===== src/rtl/traffic_light_timed.sv =====
`default_nettype none
// ============================================================================
// Module   : traffic_light_timed
// Purpose  : Two-street traffic light controller with tick-timed phases.
//            Main street holds green for at least MAIN_MIN_TICKS and leaves
//            only when the side-street sensor requests service. Side street
//            holds green for at most SIDE_MAX_TICKS, or less if demand drops.
//            Each handover runs a yellow phase, then an all-red clearance
//            phase.
// Ports    : clock      - single clock, rising-edge active
//            clear      - asynchronous active-high reset
//            tick       - one-clock time-base enable from the prescaler
//            x          - side-street vehicle sensor (level)
//            MainStreet - main lamp, RED=0 YELLOW=1 GREEN=2 (registered)
//            SideStreet - side lamp, same encoding (registered)
//            phase      - current state code for debug (registered)
//            ped_req    - pedestrian request (TRAFFIC_PED_EN only)
//            walk       - walk lamp, high exactly during SG (TRAFFIC_PED_EN)
// Options  : `define TRAFFIC_PED_EN adds the pedestrian request/walk feature.
// Revision : 1.0 - initial release
// ============================================================================
module traffic_light_timed #(
  parameter int CNT_W          = 8,
  parameter int MAIN_MIN_TICKS = 10,
  parameter int SIDE_MAX_TICKS = 20,
  parameter int YELLOW_TICKS   = 3,
  parameter int ALLRED_TICKS   = 1
) (
  input  logic       clock,
  input  logic       clear,
  input  logic       tick,
  input  logic       x,
  output logic [1:0] MainStreet,
  output logic [1:0] SideStreet,
  output logic [2:0] phase
`ifdef TRAFFIC_PED_EN
  ,
  input  logic       ped_req,
  output logic       walk
`endif
);

  typedef enum logic [2:0] {
    ST_MG  = 3'd0,
    ST_MY  = 3'd1,
    ST_AR1 = 3'd2,
    ST_SG  = 3'd3,
    ST_SY  = 3'd4,
    ST_AR2 = 3'd5
  } state_t;

  localparam logic [1:0] c_RED    = 2'd0;
  localparam logic [1:0] c_YELLOW = 2'd1;
  localparam logic [1:0] c_GREEN  = 2'd2;

  // Counter load values: a phase of N ticks loads N-1 and leaves on the
  // tick that finds the counter at zero.
  localparam logic [CNT_W-1:0] c_MAIN_LOAD   = CNT_W'(MAIN_MIN_TICKS - 1);
  localparam logic [CNT_W-1:0] c_SIDE_LOAD   = CNT_W'(SIDE_MAX_TICKS - 1);
  localparam logic [CNT_W-1:0] c_YELLOW_LOAD = CNT_W'(YELLOW_TICKS - 1);
  localparam logic [CNT_W-1:0] c_ALLRED_LOAD = CNT_W'(ALLRED_TICKS - 1);

  state_t           r_state;
  state_t           w_next_state;
  logic [CNT_W-1:0] r_cnt;
  logic [CNT_W-1:0] w_next_cnt;
  logic             w_cnt_zero;
  logic             w_main_exit;    // request to leave main green
  logic             w_side_demand;  // reason to keep side green
  logic [1:0]       r_main;
  logic [1:0]       r_side;
  logic [2:0]       r_phase;
  logic [1:0]       w_main;
  logic [1:0]       w_side;

  assign w_cnt_zero = (r_cnt == '0);

`ifdef TRAFFIC_PED_EN
  logic r_ped_pending;
  logic r_walk;

  assign w_main_exit   = x | r_ped_pending;
  assign w_side_demand = x | r_ped_pending;

  // Request is sticky until the side phase that serves it begins. A request
  // arriving on the very edge that enters SG is for the next cycle, so the
  // set takes priority over the clear.
  always_ff @(posedge clock or posedge clear) begin
    if (clear) begin
      r_ped_pending <= 1'b0;
      r_walk        <= 1'b0;
    end else begin
      if (ped_req) begin
        r_ped_pending <= 1'b1;
      end else if ((r_state != ST_SG) && (w_next_state == ST_SG)) begin
        r_ped_pending <= 1'b0;
      end
      r_walk <= (w_next_state == ST_SG);
    end
  end

  assign walk = r_walk;
`else
  assign w_main_exit   = x;
  assign w_side_demand = x;
`endif

  // --------------------------------------------------------------------------
  // Next-state and counter logic. Nothing moves without tick, except that
  // an illegal state code recovers to MG on the next edge unconditionally.
  // --------------------------------------------------------------------------
  always_comb begin
    w_next_state = r_state;
    w_next_cnt   = r_cnt;
    case (r_state)
      ST_MG: begin
        if (tick) begin
          if (!w_cnt_zero) begin
            w_next_cnt = r_cnt - 1'b1;
          end else if (w_main_exit) begin
            w_next_state = ST_MY;
            w_next_cnt   = c_YELLOW_LOAD;
          end
          // else: minimum green served, counter stays saturated at zero so
          // a later request leaves on its first tick.
        end
      end
      ST_MY: begin
        if (tick) begin
          if (!w_cnt_zero) begin
            w_next_cnt = r_cnt - 1'b1;
          end else begin
            w_next_state = ST_AR1;
            w_next_cnt   = c_ALLRED_LOAD;
          end
        end
      end
      ST_AR1: begin
        if (tick) begin
          if (!w_cnt_zero) begin
            w_next_cnt = r_cnt - 1'b1;
          end else begin
            w_next_state = ST_SG;
            w_next_cnt   = c_SIDE_LOAD;
          end
        end
      end
      ST_SG: begin
        if (tick) begin
          // Leave when demand disappears (early exit) or max green expires.
          if (!w_side_demand || w_cnt_zero) begin
            w_next_state = ST_SY;
            w_next_cnt   = c_YELLOW_LOAD;
          end else begin
            w_next_cnt = r_cnt - 1'b1;
          end
        end
      end
      ST_SY: begin
        if (tick) begin
          if (!w_cnt_zero) begin
            w_next_cnt = r_cnt - 1'b1;
          end else begin
            w_next_state = ST_AR2;
            w_next_cnt   = c_ALLRED_LOAD;
          end
        end
      end
      ST_AR2: begin
        if (tick) begin
          if (!w_cnt_zero) begin
            w_next_cnt = r_cnt - 1'b1;
          end else begin
            w_next_state = ST_MG;
            w_next_cnt   = c_MAIN_LOAD;
          end
        end
      end
      default: begin
        w_next_state = ST_MG;
        w_next_cnt   = c_MAIN_LOAD;
      end
    endcase
  end

  // Lamp decode from the next state so the registered lamps change on the
  // same edge as the state register.
  always_comb begin
    w_main = c_RED;
    w_side = c_RED;
    case (w_next_state)
      ST_MG:   w_main = c_GREEN;
      ST_MY:   w_main = c_YELLOW;
      ST_SG:   w_side = c_GREEN;
      ST_SY:   w_side = c_YELLOW;
      default: begin
        w_main = c_RED;
        w_side = c_RED;
      end
    endcase
  end

  always_ff @(posedge clock or posedge clear) begin
    if (clear) begin
      r_state <= ST_MG;
      r_cnt   <= c_MAIN_LOAD;
      r_main  <= c_GREEN;
      r_side  <= c_RED;
      r_phase <= 3'd0;
    end else begin
      r_state <= w_next_state;
      r_cnt   <= w_next_cnt;
      r_main  <= w_main;
      r_side  <= w_side;
      r_phase <= w_next_state;
    end
  end

  assign MainStreet = r_main;
  assign SideStreet = r_side;
  assign phase      = r_phase;

endmodule
`default_nettype wire


===== config.mk =====
export PLATFORM = ihp-sg13g2
export DESIGN_NAME = traffic_light_timed
export DESIGN_NICKNAME = d
export VERILOG_FILES = /design/src/rtl/traffic_light_timed.sv
export SDC_FILE = /design/constraint.sdc
export NUM_CORES = 1
export LEC_CHECK = 0
export BUFFER_PORTS_ARGS = -buffer_cell sg13g2_buf_2
export CORE_AREA = 20 20 83 86
export DETAILED_ROUTE_END_ITERATION = 7
export DIE_AREA = 0 0 103 106
export PLACE_DENSITY = 0.65
export SLEW_MARGIN = 20
export SYNTH_ARGS = -nofsm -noshare
export SYNTH_HDL_FRONTEND = slang
export SYNTH_SLANG_ARGS = --single-unit

===== constraint.sdc =====
create_clock -name clock -period 1.1 [get_ports clock]
set_clock_uncertainty 0.15 [all_clocks]
set_input_delay 0.055 -clock clock [delete_from_list [all_inputs] [get_ports clock]]
set_output_delay 0.055 -clock clock [all_outputs]
set_load 0.01 [all_outputs]

==> results of run 1 <==
[synth_stat cells, drive strengths merged]
master | number | area share
nor4 | 5 | 0.038
inv | 6 | 0.019
or2 | 2 | 0.011
dfrbpq | 15 | 0.43
o21ai | 9 | 0.048
a21o | 6 | 0.045
mux2 | 2 | 0.021
nand2 | 7 | 0.030
a221oi | 3 | 0.026
a22oi | 4 | 0.026
or3 | 1 | 0.0075
a21oi | 4 | 0.028
and3 | 1 | 0.0075
nand3b | 1 | 0.0075
nor2b | 5 | 0.029
and4 | 1 | 0.0085
nand4 | 3 | 0.019
nand2b | 8 | 0.043
nor3 | 8 | 0.047
nand3 | 4 | 0.021
and2 | 4 | 0.021
buf | 5 | 0.038
nor2 | 6 | 0.026
[through the flow]
| stage | area (sq um) | util | worst slack [ns] | setup TNS [ns] |
|---|---|---|---|---|
| floorplan | 1744 | - | -0.07372 | -0.3980 |
| global placement | 2048 | 0.5428 | -0.1256 | -0.8627 |
| detailed placement | 2048 | 0.5428 | -0.1131 | -0.9717 |
| CTS | 2244 | 0.5947 | -0.05503 | -0.3371 |
| global route | 2361 | 0.6255 | -0.1390 | -1.519 |
| finish | 2361 | 0.6255 | -0.06854 | -0.6017 |
[worst paths after layout]
path | to | cells after the start
worst max-delay path | r_cnt[6]$_DFFE_PP0P_ | 6
worst min-delay path | phase[0]$_DFF_PP0_ | 3
worst max register to register | r_cnt[6]$_DFFE_PP0P_ | 6
worst min register to register | r_cnt[7]$_DFFE_PP0P_ | 2
max in group asynchronous | r_cnt[7]$_DFFE_PP0P_ | 3
min in group asynchronous | r_cnt[3]$_DFFE_PP1P_ | 2
[worst reg2reg max path, stage delays in order, from the launching register on]
cell and delay, ns:
dfrbpq_2 0.20, nand2b_2 0.11, nor4_2 0.17, buf_2 0.12, nand2b_2 0.08, nor4_2 0.13, a21o_1 0.10
[registers in the layout, summed over array words and instances, names as in the netlist]
register and cells:
r_cnt 8, phase 3, MainStreet 2, SideStreet 2
[cells by family (layout without fill, tap and decap cells)]
| logic type | after synthesis | after routing |
|---|---|---|
| AND/OR/NAND/NOR | 56 | 56 |
| AO/OA/AOI/OAI | 26 | 26 |
| flip-flops | 15 | 15 |
| buffers and inverters | 11 | 75 |
| multiplexers | 2 | 2 |
[layer usage]
| metal | vias to the layer above | routed length (microns) | part of all wire |
|---|---|---|---|
| Metal5 | - | 0 | 0 |
| Metal4 | 0 | 199 | 0.052 |
| Metal3 | 40 | 1579 | 0.41 |
| Metal2 | 475 | 2027 | 0.53 |
| Metal1 | 532 | - | - |
[power groups by stage]
stage / Combinational (mW) / Clock, mW / Sequential, mW
global route: 0.248 / 0.269 / 0.813
detailed placement: 0.182 / 0 / 0.803
CTS: 0.219 / 0.250 / 0.807
floorplan: 0.0957 / 0 / 0.811
finish: 0.235 / 0.244 / 0.810
global placement: 0.182 / 0 / 0.801
[layout by cell type (no fill, tap or decap), types with 2 or more instances in the layout]
cell type,instances
inv_1,7
nor2b_2,3
mux2_1,2
nand2_1,5
dfrbpq_1,6
buf_1,37
nor3_1,4
nand3_1,4
and2_2,2
nand2b_1,6
nor3_2,4
a221oi_1,3
or2_1,2
a21oi_2,3
nand2_2,2
buf_2,25
nor2_1,5
nand2b_2,2
buf_8,3
dfrbpq_2,9
nor4_2,4
dlygate4sd3_1,2
a22oi_1,4
nand4_1,3
nor2b_1,2
a21o_1,6
o21ai_1,9
and2_1,2
[timing repair]
action / CTS / global route
pin swaps: 16 / 14
setup buffers: 7 / 5
setup endpoints to repair: 15 / 15
resized for setup: 12 / 15
hold endpoints to repair: 2 / 0
hold buffers: 2 / 0
[final cells by class]
type | count | area [sq um] | area share
Multi-Input combinational cell | 84 | 958.0 | 0.4058
Clock buffer | 7 | 59.88 | 0.02537
Timing Repair Buffer | 61 | 553.4 | 0.2344
Sequential cell | 15 | 751.2 | 0.3182
Clock inverter | 1 | 5.443 | 0.002306
Inverter | 6 | 32.66 | 0.01384
==> results_dict.tcl, run 1 <==
set metrics [dict create \
    ant_nets 0 \
    synthDistinctLibCells 29 \
    synth_comb_area_leader "simple AND/OR/NAND/NOR gates" \
    switching_share 0.2023 \
    synth-seq-cells 15 \
    critPathLaunch "r_cnt[1]$_DFFE_PP0P_" \
    grt_use_total 0.05000 \
    diodes 0 \
    cts_tree "built" \
    numCtsBuffers 5 \
    fin_crit_sh 1.062 \
    leakagePower_nw 99.50 \
    rr_startpoint "r_cnt[1]$_DFFE_PP0P_" \
    finalWorstSetupSlack_ns -0.06854 \
    required_ns 1.01 \
    reg2reg_setup_slack_ns -0.07 \
    nets 177 \
    root_buffer "buf_2" \
    arrival_ns 1.08 \
    cts.sinks 15 \
    rows 16 \
    maxCapViolCount 0 \
    cellInternalPower_mw 1.029 \
    synthCells 110 \
    use_metal3 0.07340 \
    worstSetupPathType "reg -> reg" \
    drc_errors 0 \
    synth_warnings 1 \
    wl_per_cell_microns 21.87 \
    timing.critical_path.buf_inv 1 \
    fill_cells 210 \
    endpoint_kind "flop" \
    syn-cell-area_sq_mm 0.001698 \
    dieArea_sq_mm 0.01092 \
    min_period_ns 1.169 \
    grt_pass1_wl_microns 5976 \
    crit_chain "nand2b_2 -> nor4_2 -> buf_2 -> nand2b_2 -> nor4_2 -> a21o_1" \
    io_pins 11 \
    seqPwrFrac 0.628 \
    worst_pin_slew_ns 0.2324 \
    cp_slowest_cell "dfrbpq_2" \
    yosys.area_share.simple 0.3163 \
    clockPowerShare 0.189 \
    dp.cells 153 \
    fp.dieW_microns 103 \
    overflow 0 \
    start_util 0.4500 \
    fin_cells 174 \
    metal2_usage 0.1347 \
    drive_gt1_frac 0.3448 \
    gp_congestion 0.4662 \
    syn-num-nets 114 \
    clockBufferDepth 2 \
    slew_violations 0 \
    grtUsagemetal4 0.001379 \
    powerDensity_mw_per_mm2 546.3 \
    antenna_found_initial 0 \
    dr.first_iter.drc_count 66 \
    totalPowerFinal_mw 1.290 \
    critPathTopFamily "simple AND/OR/NAND/NOR gates" \
    htree_levels 2 \
    hpwl_microns 2632 \
    grt_start_max_net_pins 9 \
    dr.pass1.iters 4 \
    synth_mux_area_frac 0.02137 \
    syn2layout_area_growth_pct 39.00 \
    vias_per_cell 6.017 \
    final-setup-viol-count 14 \
    avgSynthCellArea_sq_um 15.44 \
    cp_slowest_stage_delay_ns 0.20 \
    numPortBuffers 10 \
    vias 1047 \
    clk_latency_ns 0.18 \
    combPwrFrac 0.182 \
    hold_viol 0 \
    violations "setup timing" \
    worst_hold_startpoint "tick" \
    synth-xor-area-share 0 \
    wl_microns 3806 \
    cp-start-kind "flop" \
    critPathMaxFanout 4 \
    grt_pass1_vias 1033 \
    fanout_violations 0 \
    outcome "finished, violations left" \
    hold_class "in -> reg" \
    hold_ws_ns 0.02856 \
    p_sw_mw 0.2608 \
    slew_headroom 0.9073 \
    max_freq_ghz 0.8558 \
    nWellTaps 0 \
    synth_compound_area_frac 0.1719 \
    die_h_microns 106 \
    rsz0062_at_grt "yes" \
    top_usage_layer "Metal2" \
    ir_worst_vdd_v 0.006385 \
    ys_seq_area_frac 0.4327 \
    design.core.area_sq_mm 0.003774 \
    path_clk_slew_ns 0.05 \
]
Note: power is estimated with default switching activity, not from simulation.
==> run 2: changes to the inputs <==
--- a/config.mk
+++ b/config.mk
@@ -9,7 +9,6 @@
 export CORE_AREA = 20 20 83 86
 export DETAILED_ROUTE_END_ITERATION = 7
 export DIE_AREA = 0 0 103 106
-export PLACE_DENSITY = 0.65
 export SLEW_MARGIN = 20
 export SYNTH_ARGS = -nofsm -noshare
 export SYNTH_HDL_FRONTEND = slang
==> constraint.sdc (replaced) <==
create_clock -name clock -period 1.3 [get_ports clock]
set_clock_uncertainty 0.15 [all_clocks]
set_input_delay 0.065 -clock clock [delete_from_list [all_inputs] [get_ports clock]]
set_output_delay 0.065 -clock clock [all_outputs]
set_load 0.01 [all_outputs]
==> run 2 against run 1 <==
  * The run now ends clean
  * Global-route usage shrank 0.56 points
  * Via count is 16% lower
  * Sequential share of layout area rose by 5.4 points
  * Combinational power is 48% lower
  * Sequential power is 15% lower
  * Register-to-register slack improved by 0.10 ns
  * Core utilization decreased by 10 points
  * Worst setup slack improved by 0.10 ns
  * Non-clock buffer count is 31 lower
  * First-iteration DRC count shrank 12%
  * Critical path type unchanged
  * Highest routed layer is now Metal5
==> results_dict.tcl, run 2 (synthesis results as in run 1) <==
set metrics [dict create \
    slew_violations 0 \
    grt_start_max_net_pins 9 \
    p_sw_mw 0.1964 \
    dr.first_iter.drc_count 58 \
    overflow 0 \
    final-setup-viol-count 0 \
    switching_share 0.1978 \
    powerDensity_mw_per_mm2 501.1 \
    hpwl_microns 2400 \
    numPortBuffers 10 \
    combPwrFrac 0.123 \
    cts_tree "built" \
    gp_congestion 0.4701 \
    reg2reg_setup_slack_ns 0.03 \
    cp-start-kind "flop" \
    start_util 0.4500 \
    fanout_violations 0 \
    grt_use_total 0.04441 \
    vias_per_cell 6.241 \
    rows 16 \
    post_dp_cell_area_sq_mm 0.001838 \
    fin_crit_sh 0.9739 \
    io_pins 11 \
    layout_commonest_cell "buf_2" \
    dieArea_sq_mm 0.01092 \
    maxCapViolCount 0 \
    leakagePower_nw 119.1 \
    slew_headroom 0.9142 \
    finalWorstSetupSlack_ns 0.03394 \
    path_clk_slew_ns 0.05 \
    syn2layout_area_growth_pct 16.67 \
    grt_pass1_vias 884 \
    r2r_end "r_cnt[2]$_DFFE_PP0P_" \
    diodes 0 \
    ir_worst_vdd_v 0.003478 \
    drc_errors 0 \
    worst_pin_slew_ns 0.2151 \
    totalPowerFinal_mw 0.9927 \
    seqPwrFrac 0.691 \
    arrival_ns 1.19 \
    grt_pass1_wl_microns 5184 \
    vias 880 \
    die_h_microns 106 \
    largest_register_ffs 8 \
    cts.sinks 15 \
    endpoint_kind "flop" \
    outcome "finished clean" \
    rr_startpoint "phase[1]$_DFF_PP0_" \
    nWellTaps 0 \
    ant_nets 0 \
    worst_hold_startpoint "x" \
    root_buffer "buf_2" \
    hold_path_end "SideStreet[1]$_DFF_PP0_" \
    required_ns 1.23 \
    antenna_found_initial 0 \
    clockPowerShare 0.185 \
    r2r_cells 7 \
    wl_per_cell_microns 22.58 \
    hold_viol 0 \
    clk_latency_ns 0.19 \
    cellInternalPower_mw 0.7962 \
    top_register "r_cnt" \
    hold_depth 3 \
    dr.pass1.iters 4 \
    hold_class "in -> reg" \
    design.core.area_sq_mm 0.003774 \
    crit_chain "buf_2 -> nand2_1 -> nand2b_1 -> nand3_1 -> buf_1 -> nor4_2 -> a21o_1" \
    worstSetupPathType "reg -> reg" \
    min_period_ns 1.266 \
    drive_gt1_frac 0.2199 \
    cp_slowest_stage_delay_ns 0.24 \
    critPathMaxFanout 5 \
    post-place-ws_ns 0.09194 \
    htree_levels 2 \
    fp.dieW_microns 103 \
    numCtsBuffers 5 \
    clockBufferDepth 2 \
    nets 146 \
    wl_microns 3184 \
    final_cell_mix "buf_2 (20), dfrbpq_1 (14), buf_1 (13)" \
    max_freq_ghz 0.7899 \
    finish.instance_area_sq_mm 0.001981 \
    cp_slowest_cell "dfrbpq_1" \
]
[run 2: cell count changes in the layout (fill, tap and decap cells not counted), sizes merged]
cell | previous run | this run
buf | 66 | 33
[run 2: routing by layer]
| metal | vias to the layer above | track usage | wire length (microns) |
|---|---|---|---|
| Metal5 | - | 0 | 14 |
| Metal4 | 4 | 0 | 112 |
| Metal3 | 32 | 0.07077 | 1326 |
| Metal2 | 378 | 0.1131 | 1729 |
| Metal1 | 466 | - | - |
[run 2: worst max path at each step]
| stage | startpoint | depth (start not counted) | end | slack [ns] |
|---|---|---|---|---|
| after global routing | phase[1]$_DFF_PP0_ | 7 | r_cnt[2]$_DFFE_PP0P_ | -0.05 |
| after CTS | r_cnt[2]$_DFFE_PP0P_ | 6 | r_cnt[6]$_DFFE_PP0P_ | 0.06 |
| after global placement | r_cnt[2]$_DFFE_PP0P_ | 6 | r_cnt[6]$_DFFE_PP0P_ | 0.06 |
| after floorplan | r_cnt[0]$_DFFE_PP1P_ | 5 | r_cnt[7]$_DFFE_PP0P_ | 0.09 |
| final | phase[1]$_DFF_PP0_ | 7 | r_cnt[2]$_DFFE_PP0P_ | 0.03 |
| after detailed placement | r_cnt[3]$_DFFE_PP1P_ | 5 | MainStreet[0]$_DFF_PP0_ | 0.09 |
[run 2: what timing repair did]
item	CTS	global route
setup endpoints to repair	0	7
hold buffers	2	0
endpoints found under the hold margin	2	0
gates resized for setup	0	8
setup buffers	0	3
[run 2: power by group through the flow]
| stage | clock [mW] | combinational, mW | sequential [mW] |
|---|---|---|---|
| final | 0.184 | 0.122 | 0.686 |
| after global routing | 0.214 | 0.134 | 0.689 |
| after CTS | 0.190 | 0.112 | 0.680 |
| after detailed placement | 0 | 0.108 | 0.688 |
| after global placement | 0 | 0.106 | 0.687 |
| after floorplan | 0 | 0.0786 | 0.682 |
[run 2: final cells by class]
| type | instances | area [sq um] |
|---|---|---|
| clock buffer | 5 | 45.36 |
| inverter | 6 | 32.66 |
| fill | 234 | 1793 |
| timing repair buffer | 30 | 263.1 |
| sequential | 15 | 736.6 |
| multi-input combinational | 84 | 898.1 |
| clock inverter | 1 | 5.443 |
[run 2: through the flow]
stage | hold slack, ns | std cells | TNS [ns] | util
final | 0.02187 | 141 | 0 | 0.5250
after global routing | 0.01104 | 141 | -0.05393 | 0.5250
after CTS | 0.009452 | 138 | 0 | 0.5091
after detailed placement | 0.1205 | 130 | 0 | 0.4870
after global placement | 0.1254 | 130 | 0 | 0.4870
after floorplan | -0.002931 | 110 | 0 | -
[run 2: worst max-delay path, delay by kind of cell, from the launching register on]
family	cells	cell delay (ns)
AND/OR/NAND/NOR	4	0.43
buffers and inverters	2	0.25
flip-flops	1	0.24
AO/OA/AOI/OAI	1	0.10
==> run 3: changes to the inputs <==
--- a/config.mk
+++ b/config.mk
@@ -9,6 +9,7 @@
 export CORE_AREA = 20 20 83 86
 export DETAILED_ROUTE_END_ITERATION = 7
 export DIE_AREA = 0 0 103 106
+export PLACE_DENSITY = 0.65
 export SLEW_MARGIN = 20
 export SYNTH_ARGS = -nofsm -noshare
 export SYNTH_HDL_FRONTEND = slang
==> constraint.sdc (replaced) <==
create_clock -name clock -period 1.15 [get_ports clock]
set_clock_uncertainty 0.15 [all_clocks]
set_input_delay 0.0575 -clock clock [delete_from_list [all_inputs] [get_ports clock]]
set_output_delay 0.0575 -clock clock [all_outputs]
set_load 0.01 [all_outputs]
==> run 3 against run 2 <==
  * The run now ends with setup timing unresolved
  * Clock power is 23% higher
  * Worst setup slack worse by 0.11 ns
  * Sequential power is 13% higher
  * Total power is 20% higher
  * Critical endpoint is now r_cnt[6]$_DFFE_PP0P_
==> results_dict.tcl, run 3 (synthesis results as in run 1) <==
set metrics [dict create \
    gp_congestion 0.4832 \
    fin_util 0.5957 \
    fin_cells 171 \
    finish.instance_area_sq_mm 0.002248 \
    max_freq_ghz 0.8179 \
    htree_levels 2 \
    crit_cells 7 \
    io_pins 11 \
    arrival_ns 1.15 \
    crit_chain "nor2b_2 -> nand4_1 -> buf_2 -> nand3_1 -> buf_1 -> nor4_2 -> a21o_1" \
    slew_violations 0 \
    drc_errors 0 \
    drive_gt1_frac 0.2456 \
    worst_pin_slew_ns 0.2262 \
    clk_latency_ns 0.20 \
    numPortBuffers 10 \
    grt_pass1_wl_microns 6271 \
    cp_slowest_stage_delay_ns 0.21 \
    die_h_microns 106 \
    post-place-ws_ns -0.07294 \
    tns_ns -0.5237 \
    required_ns 1.08 \
    hold_viol 0 \
    syn2layout_area_growth_pct 32.37 \
    dp.cells 153 \
    design.core.area_sq_mm 0.003774 \
    endpoint_kind "flop" \
    r2r_cells 7 \
    critPathMaxFanout 5 \
    dieArea_sq_mm 0.01092 \
    final_cell_mix "buf_1 (42), buf_2 (19), dfrbpq_1 (10)" \
    grt_use_total 0.05366 \
    cts.sinks 15 \
    dr.first_iter.drc_count 68 \
    nWellTaps 0 \
    fp.dieW_microns 103 \
    powerDensity_mw_per_mm2 528.8 \
    vias 1009 \
    slew_headroom 0.9098 \
    totalPowerFinal_mw 1.189 \
    worstSetupPathType "reg -> reg" \
    maxCapViolCount 0 \
    leakagePower_nw 103.9 \
    worstSetupEndpoint "r_cnt[6]$_DFFE_PP0P_" \
    wl_per_cell_microns 22.27 \
    critPathTopFamily "simple AND/OR/NAND/NOR gates" \
    grt_pass1_vias 1049 \
    clockBufferDepth 2 \
    rows 16 \
    layout_commonest_cell "buf_1" \
    hold_ws_ns 0.04131 \
    rr_startpoint "r_cnt[0]$_DFFE_PP1P_" \
    rsz0062_at_grt "yes" \
    fin_crit_sh 1.063 \
    ir_worst_vdd_v 0.004589 \
    violations "setup timing" \
    outcome "finished, violations left" \
    hold_class "in -> reg" \
    hpwl_microns 2847 \
    reg2reg_setup_slack_ns -0.07 \
    wl_microns 3809 \
    fanout_violations 0 \
    post_dp_cell_area_sq_mm 0.002034 \
    dr.pass1.iters 4 \
    min_period_ns 1.223 \
    finalWorstSetupSlack_ns -0.07268 \
    r2r_end "r_cnt[6]$_DFFE_PP0P_" \
    start_util 0.4500 \
    grt_start_max_net_pins 9 \
    largest_register_ffs 8 \
    root_buffer "buf_2" \
    cts_tree "built" \
    cp_slowest_cell "dfrbpq_2" \
    top_register "r_cnt" \
    antenna_found_initial 0 \
    nets 175 \
    cp-start-kind "flop" \
    fill_cells 225 \
    path_clk_slew_ns 0.06 \
    timing.critical_path.buf_inv 2 \
    ant_nets 0 \
    critPathLaunch "r_cnt[0]$_DFFE_PP1P_" \
    diodes 0 \
    numCtsBuffers 5 \
    vias_per_cell 5.901 \
    overflow 0 \
    final-setup-viol-count 14 \
]
==> run 3: cell count changes in the layout (fill, tap and decap cells not counted), sizes merged <==
cell         previous run  this run
buf                    33        64
dlygate4sd3             2         1
==> run 3: worst min path at each step <==
stage	slack, ns	cells after the start	end	startpoint
5_1_grt	0.04	4	MainStreet[0]$_DFF_PP0_	x
2_1_floorplan	-0.01	1	r_cnt[7]$_DFFE_PP0P_	tick
6_report	0.04	4	MainStreet[0]$_DFF_PP0_	x
3_5_place_dp	0.11	2	r_cnt[7]$_DFFE_PP0P_	tick
3_3_place_gp	0.12	2	r_cnt[7]$_DFFE_PP0P_	tick
4_1_cts	0.02	4	MainStreet[0]$_DFF_PP0_	x
==> run 3: worst min-delay path: cells and delay by family <==
kind,cells,cell delay [ns]
AND/OR/NAND/NOR,2,0.10
buffers and inverters,1,0.08
multiplexers,1,0.10
==> run 3: metal layers <==
layer	track usage	up-vias	routed length [microns]
Metal1	-	532	-
Metal2	0.1384	460	2115
Metal3	0.08295	17	1611
Metal4	0.001839	0	83
Metal5	0	-	0
==> run 3: cell type report <==
cell class                      count  area [sq um]  area share
Sequential cell                    15         743.9      0.3309
Timing Repair Buffer               59         493.5      0.2195
Clock buffer                        6         52.62     0.02341
Multi-Input combinational cell     84         919.9      0.4092
Clock inverter                      1         5.443    0.002421
Inverter                            6         32.66     0.01453
==> run 3: what timing repair did <==
action                                 4_1_cts  5_1_grt
setup endpoints to repair                   15       15
setup buffers                                4        8
pin swaps                                   13       10
gates resized for setup                      8        7
endpoints found under the hold margin        2        0
hold buffers                                 1        0
==> run 3: power by group <==
| part | total [mW] | switching (mW) | internal, mW |
|---|---|---|---|
| combinational | 0.186 | 0.0895 | 0.0969 |
| sequential | 0.776 | 0.0318 | 0.744 |
| clock | 0.227 | 0.128 | 0.0983 |
